===== config.mk =====
export PLATFORM = asap7
export DESIGN_NAME = puf_challenge_sequencer_flat
export DESIGN_NICKNAME = d
export VERILOG_FILES = /design/src/rtl/puf_challenge_sequencer_if.sv /design/src/rtl/puf_challenge_sequencer.sv /design/src/flat_wrapper.sv
export SDC_FILE = /design/constraint.sdc
export NUM_CORES = 1
export LEC_CHECK = 0
export BUFFER_PORTS_ARGS = -buffer_cell BUFx4_ASAP7_75t_R
export CAP_MARGIN = 0
export CORE_MARGIN = 0.75
export CORE_UTILIZATION = 35
export CORNER = TC
export DETAILED_ROUTE_END_ITERATION = 16
export SLEW_MARGIN = 20
export SYNTH_ARGS = -nofsm -noshare
export SYNTH_HDL_FRONTEND = slang
export SYNTH_SLANG_ARGS = --single-unit

===== constraint.sdc =====
# times in ps, capacitances in fF
create_clock -name clk -period 640 [get_ports clk]
set_input_delay 0 -clock clk [delete_from_list [all_inputs] [get_ports clk]]
set_output_delay 0 -clock clk [all_outputs]
set_load 2 [all_outputs]

===== src/rtl/puf_challenge_sequencer_if.sv =====
// Host-side and PUF-side signals of the RO-PUF challenge sequencer.
// The sequencer (master) drives the PUF controls and result outputs.
interface puf_challenge_sequencer_if #(parameter int RESP_W = 16);
    logic              req;
    logic              mode_enroll;
    logic              busy;
    logic              puf_start;
    logic [2:0]        puf_challenge;
    logic [1:0]        puf_response;
    logic [RESP_W-1:0] resp_word;
    logic [4:0]        hamming;
    logic              match;
    logic              ref_valid;
    logic              valid;

    modport master (
        input  req, mode_enroll, puf_response,
        output busy, puf_start, puf_challenge, resp_word, hamming, match, ref_valid, valid
    );

    modport slave (
        output req, mode_enroll, puf_response,
        input  busy, puf_start, puf_challenge, resp_word, hamming, match, ref_valid, valid
    );
endinterface


===== src/rtl/puf_challenge_sequencer.sv =====
// RO-PUF initiator: walks challenges, assembles the 2-bit responses into a word,
// and either enrolls it as reference or scores it against the reference.
module puf_challenge_sequencer #(
    parameter int NUM_CHAL     = 8,
    parameter int MEAS_CYCLES  = 256,
    parameter int SAMPLE_DELAY = 4,
    parameter int GAP_CYCLES   = 2,
    parameter int THRESH       = 2,
    parameter int RESP_W       = 2 * NUM_CHAL
) (
    input  logic                       clk,
    input  logic                       rst,
    puf_challenge_sequencer_if.master  bus
);
    localparam int CNT_MAX = (MEAS_CYCLES > GAP_CYCLES)
                             ? ((MEAS_CYCLES > SAMPLE_DELAY) ? MEAS_CYCLES : SAMPLE_DELAY)
                             : ((GAP_CYCLES > SAMPLE_DELAY) ? GAP_CYCLES : SAMPLE_DELAY);
    localparam int CNT_W = $clog2(CNT_MAX + 1);

    typedef enum logic [2:0] {IDLE, ARM, MEASURE, SETTLE, SAMPLE, EVAL, DONE} state_t;

    state_t            state_q, state_d;
    logic [CNT_W-1:0]  cnt_q, cnt_d;
    logic [2:0]        idx_q, idx_d;
    logic              mode_q, mode_d;
    logic [RESP_W-1:0] word_q, word_d;
    logic [RESP_W-1:0] ref_q, ref_d;
    logic              ref_valid_q, ref_valid_d;
    logic [RESP_W-1:0] resp_word_q, resp_word_d;
    logic [4:0]        hamming_q, hamming_d;
    logic              match_q, match_d;
    logic              busy_q, busy_d;
    logic              puf_start_q, puf_start_d;
    logic [2:0]        chal_q, chal_d;
    logic              valid_q, valid_d;
    logic [4:0]        pop;

    function automatic logic [4:0] popcnt(input logic [RESP_W-1:0] v);
        logic [4:0] c;
        c = '0;
        for (int i = 0; i < RESP_W; i++) c = c + 5'(v[i]);
        return c;
    endfunction

    always_ff @(posedge clk or posedge rst) begin
        if (rst) begin
            state_q     <= IDLE;
            cnt_q       <= '0;
            idx_q       <= '0;
            mode_q      <= 1'b0;
            word_q      <= '0;
            ref_q       <= '0;
            ref_valid_q <= 1'b0;
            resp_word_q <= '0;
            hamming_q   <= '0;
            match_q     <= 1'b0;
            busy_q      <= 1'b0;
            puf_start_q <= 1'b0;
            chal_q      <= '0;
            valid_q     <= 1'b0;
        end else begin
            state_q     <= state_d;
            cnt_q       <= cnt_d;
            idx_q       <= idx_d;
            mode_q      <= mode_d;
            word_q      <= word_d;
            ref_q       <= ref_d;
            ref_valid_q <= ref_valid_d;
            resp_word_q <= resp_word_d;
            hamming_q   <= hamming_d;
            match_q     <= match_d;
            busy_q      <= busy_d;
            puf_start_q <= puf_start_d;
            chal_q      <= chal_d;
            valid_q     <= valid_d;
        end
    end

    // Each timed state leaves when its cycle counter hits its length minus one.
    always_comb begin
        state_d = state_q;
        cnt_d   = cnt_q;
        idx_d   = idx_q;
        case (state_q)
            IDLE: if (bus.req) begin
                state_d = ARM;
                idx_d   = '0;
                cnt_d   = '0;
            end
            ARM: if (cnt_q == CNT_W'(GAP_CYCLES - 1)) begin
                state_d = MEASURE;
                cnt_d   = '0;
            end else cnt_d = cnt_q + 1'b1;
            MEASURE: if (cnt_q == CNT_W'(MEAS_CYCLES - 1)) begin
                state_d = SETTLE;
                cnt_d   = '0;
            end else cnt_d = cnt_q + 1'b1;
            SETTLE: if (cnt_q == CNT_W'(SAMPLE_DELAY - 1)) begin
                state_d = SAMPLE;
                cnt_d   = '0;
            end else cnt_d = cnt_q + 1'b1;
            SAMPLE: if (idx_q == 3'(NUM_CHAL - 1)) state_d = EVAL;
                    else begin
                        idx_d   = idx_q + 1'b1;
                        state_d = ARM;
                    end
            EVAL:    state_d = DONE;
            DONE:    state_d = IDLE;
            default: state_d = IDLE;
        endcase
    end

    // Registered outputs are derived from the next state so they line up with it.
    always_comb begin
        mode_d      = mode_q;
        word_d      = word_q;
        ref_d       = ref_q;
        ref_valid_d = ref_valid_q;
        resp_word_d = resp_word_q;
        hamming_d   = hamming_q;
        match_d     = match_q;
        pop         = '0;
        busy_d      = (state_d != IDLE);
        puf_start_d = (state_d == MEASURE);
        valid_d     = (state_d == DONE);
        chal_d      = (state_d == ARM) ? idx_d : chal_q;
        case (state_q)
            IDLE: if (bus.req) begin
                mode_d = bus.mode_enroll;
                word_d = '0;
            end
            SAMPLE: word_d[int'(idx_q) * 2 +: 2] = bus.puf_response;
            EVAL: begin
                resp_word_d = word_q;
                if (mode_q) begin
                    ref_d       = word_q;
                    ref_valid_d = 1'b1;
                    hamming_d   = '0;
                    match_d     = 1'b1;
                end else if (ref_valid_q) begin
                    pop       = popcnt(word_q ^ ref_q);
                    hamming_d = pop;
                    match_d   = (pop <= 5'(THRESH));
                end else begin
                    hamming_d = 5'(RESP_W);
                    match_d   = 1'b0;
                end
            end
            default: ;
        endcase
    end

    assign bus.busy          = busy_q;
    assign bus.puf_start     = puf_start_q;
    assign bus.puf_challenge = chal_q;
    assign bus.resp_word     = resp_word_q;
    assign bus.hamming       = hamming_q;
    assign bus.match         = match_q;
    assign bus.ref_valid     = ref_valid_q;
    assign bus.valid         = valid_q;
endmodule


===== src/flat_wrapper.sv =====
// flat-port wrapper written by rule: the top's interface ports become plain ports
module puf_challenge_sequencer_flat 
#(
    parameter int NUM_CHAL     = 8,
    parameter int MEAS_CYCLES  = 256,
    parameter int SAMPLE_DELAY = 4,
    parameter int GAP_CYCLES   = 2,
    parameter int THRESH       = 2,
    parameter int RESP_W       = 2 * NUM_CHAL
)
  (clk, rst, bus_req, bus_mode_enroll, bus_puf_response, bus_busy, bus_puf_start, bus_puf_challenge, bus_resp_word, bus_hamming, bus_match, bus_ref_valid, bus_valid);
  puf_challenge_sequencer_if #(.RESP_W(RESP_W)) bus_i ();
  input  logic clk;
  input  logic rst;
  input wire logic [$bits(bus_i.req)-1:0] bus_req;
  input wire logic [$bits(bus_i.mode_enroll)-1:0] bus_mode_enroll;
  input wire logic [$bits(bus_i.puf_response)-1:0] bus_puf_response;
  output wire logic [$bits(bus_i.busy)-1:0] bus_busy;
  output wire logic [$bits(bus_i.puf_start)-1:0] bus_puf_start;
  output wire logic [$bits(bus_i.puf_challenge)-1:0] bus_puf_challenge;
  output wire logic [$bits(bus_i.resp_word)-1:0] bus_resp_word;
  output wire logic [$bits(bus_i.hamming)-1:0] bus_hamming;
  output wire logic [$bits(bus_i.match)-1:0] bus_match;
  output wire logic [$bits(bus_i.ref_valid)-1:0] bus_ref_valid;
  output wire logic [$bits(bus_i.valid)-1:0] bus_valid;
  assign bus_i.req = bus_req;
  assign bus_i.mode_enroll = bus_mode_enroll;
  assign bus_i.puf_response = bus_puf_response;
  assign bus_busy = bus_i.busy;
  assign bus_puf_start = bus_i.puf_start;
  assign bus_puf_challenge = bus_i.puf_challenge;
  assign bus_resp_word = bus_i.resp_word;
  assign bus_hamming = bus_i.hamming;
  assign bus_match = bus_i.match;
  assign bus_ref_valid = bus_i.ref_valid;
  assign bus_valid = bus_i.valid;
  puf_challenge_sequencer #(.NUM_CHAL(NUM_CHAL), .MEAS_CYCLES(MEAS_CYCLES), .SAMPLE_DELAY(SAMPLE_DELAY), .GAP_CYCLES(GAP_CYCLES), .THRESH(THRESH), .RESP_W(RESP_W)) u_core (.clk(clk), .rst(rst), .bus(bus_i));
endmodule

---- After elaboration in Yosys (flattened, before gate mapping) ----
Index checks and enable logic that the tools add are counted.
cells by class
  bitwise logic cells ..................... 1
  $lt $le $gt $ge ......................... 1
  reductions and logical operators ........ 8
  equality and inequality tests ........... 13
  muxes and demuxes ....................... 21
  $add $sub $neg .......................... 18
  shift operators ......................... 2
operators with widths
  operator                                                                  number
  5-bit by 1-bit adder with 5-bit output                                    14
  9-bit 2-to-1 mux                                                          4
  9-bit one-hot mux with 4 select lines                                     1
  4-bit negation with 33-bit output                                         1
  2-bit by 33-bit variable shift with 16-bit output (first input constant)  1
  2-bit by 33-bit variable part select with 16-bit output                   1
  16-bit one-hot mux with 2 select lines                                    1
  3-bit 2-to-1 mux                                                          7
  3-bit one-hot mux with 6 select lines                                     1
  16-bit bitwise mux                                                        1
  16-bit 2-to-1 mux                                                         1
  16-bit XOR                                                                1
  3-bit equality test (second input constant)                               4
  5-bit 2-to-1 mux                                                          2
  9-bit by 1-bit adder with 9-bit output (second input constant)            1
  3-bit by 2-bit equality test with 1-bit output (second input constant)    3
  9-bit by 1-bit equality test with 1-bit output (second input constant)    1
  9-bit by 2-bit equality test with 1-bit output (second input constant)    1
  9-bit by 8-bit equality test with 1-bit output (second input constant)    1
  2-bit AND reduction                                                       4
  3-bit by 1-bit equality test with 1-bit output (second input constant)    2
  3-bit one-hot mux with 2 select lines                                     1
  5-bit by 2-bit <= comparator with 1-bit output (second input constant)    1
  4-bit nonzero test                                                        1
  other kinds (7)                                                           8
word-level totals
  register bits ........................... 77
  bits of input ports ..................... 6
  logic and storage cells ................. 78
  output and inout bits ................... 29

---- Logic depth before layout (Yosys ltp) ----
Gate-level depths: netlist (run 1).
  depth after elaboration ................. 19
  depth in mapped cells ................... 17
  gate-level depth less buffers ........... 17

---- Worst setup path after synthesis (run 1) ----
OpenSTA, ideal clock, no wires.
  kind .................................... reg2reg
  from .................................... register u_core.word_q[0]
  to ...................................... register u_core.match_q, in the netlist u_core.bus.match
  buffers on the path ..................... 0
  clock period less this slack ............ 630.3 ps
  path slack .............................. 9.7 ps
  cell stages (with the launch flop) ...... 14
  data required time ...................... 611.5 ps
  arrival ................................. 601.7 ps
  path through ............................ DFFASRHQNx1 > XNOR2x2 > XOR2x2 > FAx1 > INVx1 > FAx1 > FAx1 > XOR2x2 > FAx1 > FAx1 > FAx1 > XNOR2x2 > OR4x1 > AOI22x1
between the ends
  longest elaborated chain between the ends .. 19
ends and longest elaborated chain
  what                                                   RTL line                        text
  start, declared                                        puf_challenge_sequencer.sv:26   logic [RESP_W-1:0] word_q, word_d;
  start signal, assigned                                 puf_challenge_sequencer.sv:66   word_q <= word_d;
  16-bit XOR                                             puf_challenge_sequencer.sv:141  pop = popcnt(word_q ^ ref_q);
  1-bit by 1-bit adder with 2-bit output                 puf_challenge_sequencer.sv:41   for (int i = 0; i < RESP_W; i++) c = c + 5'(v[i]);
  5-bit by 1-bit adder with 5-bit output (14 in series)  puf_challenge_sequencer.sv:41
  5-bit by 2-bit <= comparator with 1-bit output         puf_challenge_sequencer.sv:143  match_d = (pop <= 5'(THRESH));
  1-bit 2-to-1 mux                                       puf_challenge_sequencer.sv:140  end else if (ref_valid_q) begin
  1-bit 2-to-1 mux                                       puf_challenge_sequencer.sv:135  if (mode_q) begin
  end signal, assigned                                   puf_challenge_sequencer.sv:71   match_q <= match_d;
  end, declared                                          puf_challenge_sequencer.sv:31   logic match_q, match_d;
Every way passes these cells.
A chain may end at the register's enable or synchronous reset.

---- Worst setup path after layout (run 1) ----
Ends and elaborated chain as after synthesis.

==> results of run 1 <==
final timing paths:
path	startpoint	to	slack (ps)	depth (start not counted)
worst min register to register	u_core.bus.ref_valid	u_core.bus.ref_valid	55	1
worst max-delay path	u_core.word_q[0]	u_core.bus.match	-9	16
worst min-delay path	rst	u_core.mode_q	-3	3
worst max register to register	u_core.word_q[0]	u_core.bus.match	-9	16
max in group asynchronous	rst	u_core.state_q[2]	568	3
min in group clk	bus_puf_response[1]	u_core.word_q[7]	11	4
timing repair:
| action | in CTS | in global routing |
|---|---|---|
| pin swaps | 5 | 0 |
| hold buffers | 8 | 0 |
| endpoints found under the setup margin | 1 | 3 |
| hold endpoints to repair | 18 | 0 |
| setup buffers | 3 | 0 |
routing by layer:
layer,GRT usage,share of wire,vias to the layer above
M7,0,0,-
M6,0,0,0
M2,0.147,0.42,2133
M4,0.0244,0.065,30
M3,0.123,0.49,133
M5,0.0188,0.021,0
M1,-,-,1394
flip-flops by register name, indices dropped and copies added, names as in the netlist:
name                      count
u_core.word_q                16
u_core.bus.puf_challenge      3
u_core.bus.busy               1
u_core.bus.hamming            5
u_core.bus.ref_valid          1
u_core.state_q                3
u_core.bus.valid              1
u_core.bus.resp_word         16
u_core.mode_q                 1
u_core.bus.match              1
u_core.idx_q                  3
u_core.cnt_q                  9
u_core.bus.puf_start          1
u_core.ref_q                 16
cell type report:
type	instances	share of cell area
tie cells	77	0.0477
well taps	94	0.0388
flip-flops and latches	77	0.413
clock inverters	2	0.00206
clock buffers	14	0.0237
inverters	58	0.0361
repair buffers	55	0.0735
multi-input cells	231	0.365
cell usage in the layout (no fill, tap or decap), types with 2 or more instances in the layout:
cell type / synthesis / final
OA21x2: 34 / 34
AND4x2: 2 / 2
TIEHIx1: 1 / 77
OAI21x1: 17 / 17
XOR2x2: 17 / 17
INVx3: 0 / 2
AND2x2: 22 / 22
OR5x1: 4 / 4
FAx1: 11 / 11
OR3x1: 17 / 17
AND4x1: 5 / 5
AND3x1: 7 / 7
BUFx3: 2 / 13
OA211x2: 2 / 2
NAND2x1: 30 / 30
BUFx4: 0 / 43
OR4x1: 7 / 7
INVx1: 58 / 57
BUFx10: 0 / 3
DFFASRHQNx1: 77 / 77
AOI21x1: 17 / 17
OR2x4: 2 / 2
AO21x1: 10 / 10
OR2x2: 5 / 5
AOI211x1: 2 / 2
NOR2x1: 7 / 7
XNOR2x2: 5 / 5
BUFx2: 14 / 10
power breakdown:
part | internal, mW | total, mW | switching [mW]
combinational | 0.0148 | 0.0379 | 0.0230
clock | 0.0491 | 0.0973 | 0.0482
sequential | 0.0932 | 0.0948 | 0.00161
total | 0.157 | 0.230 | 0.0729
worst reg2reg max path: stages (launching register included):
cell         delay (ps)
DFFASRHQNx1          64
XNOR2x2              43
XOR2x2               30
FAx1                 60
INVx1                20
FAx1                 48
INVx1                20
FAx1                 55
INVx1                21
FAx1                 43
INVx1                21
FAx1                 25
INVx1                17
FAx1                 38
FAx1                 67
OR4x1                45
AOI22x1              15
logic make-up after synthesis:
logic type / share of synthesized area
adder cells (fa/ha/maj): 0.0382
AO/OA/AOI/OAI: 0.156
XOR/XNOR: 0.0630
other: 0.000744
AND/OR/NAND/NOR: 0.182
buffers and inverters: 0.0635
flip-flops: 0.497
through the flow:
stage	worst slack (ps)	power, mW
after detailed placement	-8.64	0.134
after CTS	-7.39	0.232
final	-8.79	0.230
after global placement	2.95	0.134
after global routing	-40.0	0.240
after floorplan	9.75	0.129
==> results.ini, run 1 <==
[sta]
grt_setup_unrepaired=true
setup-tns-final_ps=-8.79
slew_headroom=0.198
setup_viol=1
max_slew.worst_pin.slew_ps=257
hold_violations=14
setup_slack_ps=-8.79
fin_crit_ps=649
post-route-period-util=1.01
holdWs_ps=-2.76
clock_skew_ps=3.81
final_max_slew_viol_count=0
max_freq_mhz=1540

[yosys]
yosys-top-cells-count=DFFASRHQNx1 (77), INVx1 (58), OA21x2 (34)
yosys.area.top_type_share=0.497
ys_ff_latch=77
async_flop_share=1.00
yosysSeqAreaShare=0.497
post-synth-top-area-cell=DFFASRHQNx1
ys.warnings.count=1
yosysMostFrequentCell=DFFASRHQNx1
syn_inst=383
avgSynthCellArea_um2=0.153
synth_cell_type_count=33
synth_area_leaders=DFFASRHQNx1 (50%), OA21x2 (5.9%), XOR2x2 (4.6%)
syn_area_um2=58.8
synthFlopType=DFFASRHQNx1

[global_routing]
track_usage=0.0639
grt_pass1_wl_mm=1.71
grt_pass1_vias=3507
overflow=0
grt_max_degree=78

[cells_and_area]
n_antenna_cell=0
multi_input_area_um2=25.8
final_cells=608
fillerInstances=857
area_growth_syn_to_layout_pct=20.2
regArea_um2=29.2
fin_util=0.431
stdcell_area_um2=70.7
drive_gt1_frac=0.319
finalNetCount=526

[outcome]
outcome=finished with violations
violations=negative hold slack, negative setup slack

[route]
wl_m2_um=425
wl_mm=1.01
ant_nets=0
vias=3690
wl_m4_um=66
drt-initial-drc-count=81
drc=0
routedWlPerCell_um=1.66
drt_pre_antenna_iters=2
wl_m3_um=495
vias_per_cell=6.07

[power_and_ir_drop]
pwr_density_cell_mw_per_mm2=3260
ir_worst_vdd_mv=0.864
leakagePower_nw=57.2

[min_path]
min_path_type=in2async

[floorplan]
row_count=47
coreArea_um2=164
die_x_um=14.5
chipHeight_um=14.5
io_pins=35
dieArea_um2=209
start_util=0.359

[setup_path]
path_cells=XNOR2x2 -> XOR2x2 -> FAx1 -> INVx1 -> FAx1 -> INVx1 -> FAx1 -> INVx1 -> FAx1 -> INVx1 -> FAx1 -> INVx1 -> FAx1 -> FAx1 -> OR4x1 -> AOI22x1
end_kind=flop
critPathRequiredTime_ps=685
slowest_delay_ps=67
crit_type=reg2reg
cp_slowest_cell=FAx1
cp_common_cell=FAx1
worstPathArrival_ps=694
start_kind=flop
critPathMaxFanout=3
path_buf_inv=5
crit_family=adder cells

[clock_network]
cts_tree=done
clk_pin_slew_ps=23
numCtsBuffers=9
htreeDepth=3
clock_latency_ps=64
clockRootBuffer=BUFx4
clock_sinks=77
cts_buffer_depth=2
post_cts_resized=0

[placement]
io_buffers=34
place_inst=581
place_area_um2=68.0
gp_congestion=0.507
hpwl_um=723

[run]
cap_violations=0

Power figures use the tool's default switching activity.
==> run 2, diff against run 1 <==
Settings changed: CORE_MARGIN 0.75 to unset.
==> run 2 against run 1 <==
  * The run ends with negative setup slack unresolved
  * Flip-flop and latch count unchanged
  * Setup slack improved by 3.7 ps
  * Worst hold slack improved by 7.8 ps
  * Global-route usage shrank 0.51 points
  * Clock power is 2.3% higher
  * Utilization grew 0.071 points
  * Critical endpoint unchanged
  * Highest routed layer unchanged
==> results.ini, run 2 (same netlist as run 1, synthesis figures left out) <==
[outcome]
outcome=finished with violations  ; unchanged
violations=negative setup slack  ; was negative hold slack, negative setup slack

[setup_path]
start_kind=flop  ; unchanged
critPathMaxFanout=3  ; unchanged
critPathRequiredTime_ps=683  ; was 685 ps
worstPathArrival_ps=688  ; was 694 ps
cp_slowest_cell=FAx1  ; unchanged
path_cells=XNOR2x2 -> XOR2x2 -> FAx1 -> INVx1 -> FAx1 -> INVx1 -> FAx1 -> INVx1 -> FAx1 -> INVx1 -> FAx1 -> INVx1 -> FAx1 -> FAx1 -> OR4x1 -> AOI22x1  ; unchanged
crit_type=reg2reg  ; unchanged
cp_common_cell=FAx1  ; unchanged
slowest_delay_ps=66  ; was 67 ps
crit_family=adder cells  ; unchanged
end_kind=flop  ; unchanged
path_buf_inv=5  ; unchanged

[route]
routedWlPerCell_um=1.68  ; was 1.66 µm
vias=3651  ; was 3690
drt_pre_antenna_iters=2  ; unchanged
wl_m4_um=64  ; was 66 µm
vias_per_cell=6.00  ; was 6.07
ant_nets=0  ; unchanged
wl_mm=1.02  ; was 1.01 mm
wl_m2_um=417  ; was 425 µm
wl_m3_um=513  ; was 495 µm
drt-initial-drc-count=68  ; was 81
drc=0  ; unchanged

[power_and_ir_drop]
pwr_density_cell_mw_per_mm2=3280  ; was 3260 mW/mm²
p_int_mw=0.159  ; was 0.157 mW
seqPwrFrac=0.408  ; was 0.412
p_clk_frac=0.429  ; was 0.423
power_frac_comb=0.163  ; was 0.165
p_total_mw=0.232  ; was 0.230 mW
leakagePower_nw=57.5  ; was 57.2 nW
p_switching_mw=0.0729  ; about the same
p_sw_frac=0.314  ; was 0.317
ir_worst_vdd_mv=1.14  ; was 0.864 mV

[placement]
hpwl_um=736  ; was 723 µm
gp_congestion=0.539  ; was 0.507
io_buffers=34  ; unchanged
pre_cts_ws_ps=-14.8  ; was -8.64 ps
place_inst=581  ; unchanged

[floorplan]
start_util=0.359  ; unchanged
die_x_um=15.0  ; was 14.5 µm
chipHeight_um=15.0  ; was 14.5 µm
row_count=47  ; unchanged
dieArea_um2=224  ; was 209 µm²
coreArea_um2=164  ; unchanged
io_pins=35  ; unchanged

[sta]
setup_viol=1  ; unchanged
fin_crit_ps=645  ; was 649 ps
final_max_slew_viol_count=0  ; unchanged
max_freq_mhz=1550  ; was 1540 MHz
hold_violations=0  ; was 14
slew_headroom=0.277  ; was 0.198
setup_slack_ps=-5.14  ; was -8.79 ps
grt_setup_unrepaired=true  ; unchanged
clock_skew_ps=4.05  ; was 3.81 ps
holdWs_ps=5.02  ; was -2.76 ps
post-route-period-util=1.01  ; about the same
max_slew.worst_pin.slew_ps=231  ; was 257 ps

[run]
cap_violations=0  ; unchanged

[cells_and_area]
finalNetCount=527  ; was 526
final_cells=608  ; unchanged
n_antenna_cell=0  ; unchanged
area_growth_syn_to_layout_pct=20.4  ; was 20.2%
layout_common_cells=DFFASRHQNx1 (77), TIEHIx1 (77), INVx1 (57), BUFx4 (43), OA21x2 (34)  ; unchanged
fin_util=0.432  ; was 0.431
drive_gt1_frac=0.319  ; unchanged

[clock_network]
cts_tree=done  ; unchanged
clk_pin_slew_ps=24  ; was 23 ps
clock_latency_ps=64  ; about the same
clock_sinks=77  ; unchanged
numCtsBuffers=9  ; unchanged
post_cts_resized=0  ; unchanged
cts_buffer_depth=2  ; unchanged
htreeDepth=3  ; unchanged
clockRootBuffer=BUFx4  ; unchanged

[global_routing]
grt_pass1_wl_mm=1.70  ; was 1.71 mm
grt_pass1_vias=3507  ; unchanged
grt_max_degree=78  ; unchanged
overflow=0  ; unchanged
track_usage=0.0588  ; was 0.0639

[min_path]
min_path_type=in2async  ; unchanged

run 2: changes by cell type in the layout (fill, tap and decap cells not counted):
cell | before | now
BUFx2 | 10 | 8
BUFx8 | 0 | 1
BUFx3 | 13 | 14
run 2: timing repair:
item                                    4_1_cts  5_1_grt
hold endpoints to repair                     18        0
endpoints found under the setup margin        3        3
hold buffers                                  8        0
setup buffers                                 3        1
pin swaps                                     4        0
run 2: worst reg2reg max path, stage by stage (launching register included):
cell and delay (ps):
DFFASRHQNx1 64, XNOR2x2 42, XOR2x2 30, FAx1 62
INVx1 19, FAx1 51, INVx1 19, FAx1 53
INVx1 19, FAx1 40, INVx1 19, FAx1 25
INVx1 17, FAx1 38, FAx1 66, OR4x1 45
AOI22x1 16
run 2: area by class of cell:
cell class / count / area [µm²]
Clock buffer: 13 / 1.71
Tie cell: 77 / 3.37
Tap cell: 94 / 2.74
Sequential cell: 77 / 29.2
Multi-Input combinational cell: 231 / 25.8
Inverter: 58 / 2.55
Fill cell: 820 / 93.0
Clock inverter: 2 / 0.146
Timing Repair Buffer: 56 / 5.28
run 2: worst paths after layout:
path / startpoint / end / slack [ps] / cells after the start
worst max-delay path: u_core.word_q[1] / u_core.bus.match / -5 / 16
worst min-delay path: rst / u_core.bus.hamming[4] / 5 / 3
worst max register to register: u_core.word_q[1] / u_core.bus.match / -5 / 16
worst min register to register: u_core.bus.hamming[0] / u_core.bus.hamming[0] / 56 / 1
max in group asynchronous: rst / u_core.bus.puf_start / 582 / 3
min in group clk: bus_puf_response[0] / u_core.word_q[6] / 11 / 4
run 2: layer usage:
| layer | GRT usage | share of wire | vias up |
|---|---|---|---|
| M1 | - | - | 1395 |
| M2 | 0.136 | 0.41 | 2081 |
| M3 | 0.115 | 0.50 | 148 |
| M4 | 0.0180 | 0.063 | 27 |
| M5 | 0.0191 | 0.024 | 0 |
| M6 | 0 | 0 | 0 |
| M7 | 0 | 0 | - |
run 2: metrics by stage:
step           setup TNS (ps)  instance area (µm²)
6_report                -5.14                 70.8
5_1_grt                 -81.5                 70.8
4_1_cts                -0.644                 70.7
3_5_place_dp            -14.8                 68.0
3_3_place_gp                0                 68.0
2_1_floorplan               0                 62.1
run 2: power by group through the flow:
stage | clock network (mW) | logic, mW | registers, mW
final | 0.0995 | 0.0379 | 0.0948
after global routing | 0.106 | 0.0405 | 0.0948
after CTS | 0.102 | 0.0380 | 0.0948
after detailed placement | 0 | 0.0366 | 0.0978
after global placement | 0 | 0.0361 | 0.0978
after floorplan | 0 | 0.0314 | 0.0979
==> run 3, diff against run 2 <==
Settings changed: MAX_ROUTING_LAYER set to M5, PLACE_DENSITY set to 0.64.
==> run 3 against run 2 <==
  * The run still ends with negative setup slack unresolved
  * Combinational power about the same
  * Utilization decreased by 0.27 points
  * Clock power decreased by 9.0%
  * Via count decreased by 1.2%
  * Cell area decreased by 0.62%
  * Critical path type unchanged
  * Critical endpoint unchanged
  * Largest cell class unchanged
  * Highest routed layer unchanged
==> results.ini, run 3 (same netlist as run 1, synthesis figures left out) <==
[sta]
max_freq_mhz=1560  ; was 1550 MHz
max_slew.worst_pin.slew_ps=225  ; was 231 ps
final_max_slew_viol_count=0  ; unchanged
fin_crit_ps=643  ; was 645 ps
setup_slack_ps=-2.95  ; was -5.14 ps
post-route-period-util=1.00  ; was 1.01
grt_setup_unrepaired=true  ; unchanged
setup_viol=1  ; unchanged
slew_headroom=0.295  ; was 0.277
clock_skew_ps=4.51  ; was 4.05 ps
hold_violations=0  ; unchanged

[route]
wl_m2_um=414  ; was 417 µm
drt-initial-drc-count=90  ; was 68
drt_pre_antenna_iters=3  ; was 2
drc=0  ; unchanged
wl_m4_um=67  ; was 64 µm
routedWlPerCell_um=1.63  ; was 1.68 µm
vias_per_cell=5.95  ; was 6.00
vias=3607  ; was 3651
wl_um=985  ; was 1.02 mm
ant_nets=0  ; unchanged
wl_m3_um=486  ; was 513 µm

[floorplan]
start_util=0.359  ; unchanged
io_pins=35  ; unchanged
chipHeight_um=15.0  ; unchanged
row_count=47  ; unchanged
coreArea_um2=164  ; unchanged
dieArea_um2=224  ; unchanged
die_x_um=15.0  ; unchanged

[global_routing]
grt_pass1_vias=3353  ; was 3507
overflow=0  ; unchanged
m3_usage=0.110  ; was 0.115
grt_max_degree=78  ; unchanged
top_usage_layer=M2  ; unchanged
m2_usage=0.132  ; was 0.136
global_route.usage.m4=0.0231  ; was 0.0180
grt_pass1_wl_mm=1.65  ; was 1.70 mm
track_usage=0.0740  ; was 0.0588

[clock_network]
clock_sinks=77  ; unchanged
clockRootBuffer=BUFx4  ; unchanged
cts_buffer_depth=2  ; unchanged
clk_pin_slew_ps=26  ; was 24 ps
htreeDepth=3  ; unchanged
cts_tree=done  ; unchanged
clock_latency_ps=65  ; was 64 ps
numCtsBuffers=9  ; unchanged

[cells_and_area]
finalNetCount=524  ; was 527
n_antenna_cell=0  ; unchanged
fin_util=0.429  ; was 0.432
final_cells=606  ; was 608
fillerInstances=804  ; was 820
layout_common_cells=DFFASRHQNx1 (77), TIEHIx1 (77), INVx1 (57), BUFx4 (43), OA21x2 (34)  ; unchanged
drive_gt1_frac=0.316  ; was 0.319
area_growth_syn_to_layout_pct=19.7  ; was 20.4%

[placement]
pre_cts_ws_ps=-17.9  ; was -14.8 ps
place_inst=581  ; unchanged
gp_congestion=0.575  ; was 0.539
io_buffers=34  ; unchanged
hpwl_um=731  ; was 736 µm

[setup_path]
slowest_delay_ps=68  ; was 66 ps
critPathMaxFanout=3  ; unchanged
crit_family=adder cells  ; unchanged
path_cells=XNOR2x2 -> XOR2x2 -> FAx1 -> INVx1 -> FAx1 -> INVx1 -> FAx1 -> INVx1 -> FAx1 -> INVx1 -> FAx1 -> INVx1 -> FAx1 -> FAx1 -> OR4x1 -> AOI22x1  ; unchanged
start_kind=flop  ; unchanged
path_buf_inv=5  ; unchanged
crit_type=reg2reg  ; unchanged
cp.depth=16  ; unchanged
ff2ff_path_depth=16  ; unchanged
end_kind=flop  ; unchanged
cp_slowest_cell=DFFASRHQNx1  ; was FAx1
worstPathArrival_ps=691  ; was 688 ps
cp_common_cell=FAx1  ; unchanged
critPathRequiredTime_ps=688  ; was 683 ps

[power_and_ir_drop]
ir_worst_vdd_mv=1.17  ; was 1.14 mV
p_total_mw=0.223  ; was 0.232 mW
leakagePower_nw=56.5  ; was 57.5 nW
pwr_density_cell_mw_per_mm2=3170  ; was 3280 mW/mm²

[min_path]
min_path_type=in2async  ; unchanged

[outcome]
outcome=finished with violations  ; unchanged
violations=negative setup slack  ; unchanged

[run]
cap_violations=0  ; unchanged

==> run 3: cell count changes in the layout (fill, tap and decap cells not counted), sizes merged <==
cell and delta:
BUF -6, INV +4
==> run 3: tightest hold or removal path, stage by stage <==
cell	delay, ps
BUFx4	22
INVx2	6
BUFx3	88
==> run 3: per-layer routing <==
metal / vias up / part of all wire
M7: - / 0
M6: 0 / 0
M5: 0 / 0.018
M4: 21 / 0.068
M3: 144 / 0.49
M2: 2052 / 0.42
M1: 1390 / -
==> run 3: stage by stage <==
| stage | setup TNS [ps] | hold slack [ps] | area (µm²) |
|---|---|---|---|
| floorplan | 0 | 7.90 | 62.1 |
| CTS | -5.40 | 6.44 | 70.3 |
| global placement | 0 | 35.8 | 68.0 |
| finish | -2.95 | 4.71 | 70.3 |
| detailed placement | -25.5 | 36.1 | 68.0 |
| global route | -97.5 | 4.72 | 70.3 |
==> run 3: final timing paths <==
path	from	end	slack, ps
min in group clk	bus_puf_response[1]	u_core.word_q[7]	8
hold / removal	rst	u_core.bus.hamming[3]	5
hold reg to reg	u_core.bus.ref_valid	u_core.bus.ref_valid	54
setup reg to reg	u_core.ref_q[0]	u_core.bus.match	-3
max in group asynchronous	rst	u_core.ref_q[7]	586
setup / recovery	u_core.ref_q[0]	u_core.bus.match	-3
==> run 3: area by class of cell <==
| class | count | area (µm²) | share of cell area |
|---|---|---|---|
| clock buffer | 10 | 1.12 | 0.0160 |
| clock inverter | 6 | 0.554 | 0.00788 |
| inverter | 58 | 2.55 | 0.0363 |
| multi-input combinational | 231 | 25.8 | 0.367 |
| sequential | 77 | 29.2 | 0.415 |
| tap | 94 | 2.74 | 0.0390 |
| tie | 77 | 3.37 | 0.0479 |
| timing repair buffer | 53 | 5.02 | 0.0713 |
==> run 3: report_power, final <==
part           switching, mW  internal (mW)
Combinational         0.0229         0.0148
Sequential           0.00158         0.0931
Clock                 0.0536         0.0369
Total                 0.0780          0.145
==> run 3: repair_timing <==
| item | in CTS | in global routing |
|---|---|---|
| resized for setup | 0 | 0 |
| setup buffers | 1 | 0 |
| setup endpoints to repair | 3 | 3 |
| pin swaps | 3 | 0 |
| hold buffers | 8 | 0 |
| cloned | 0 | 0 |
| hold endpoints to repair | 18 | 0 |
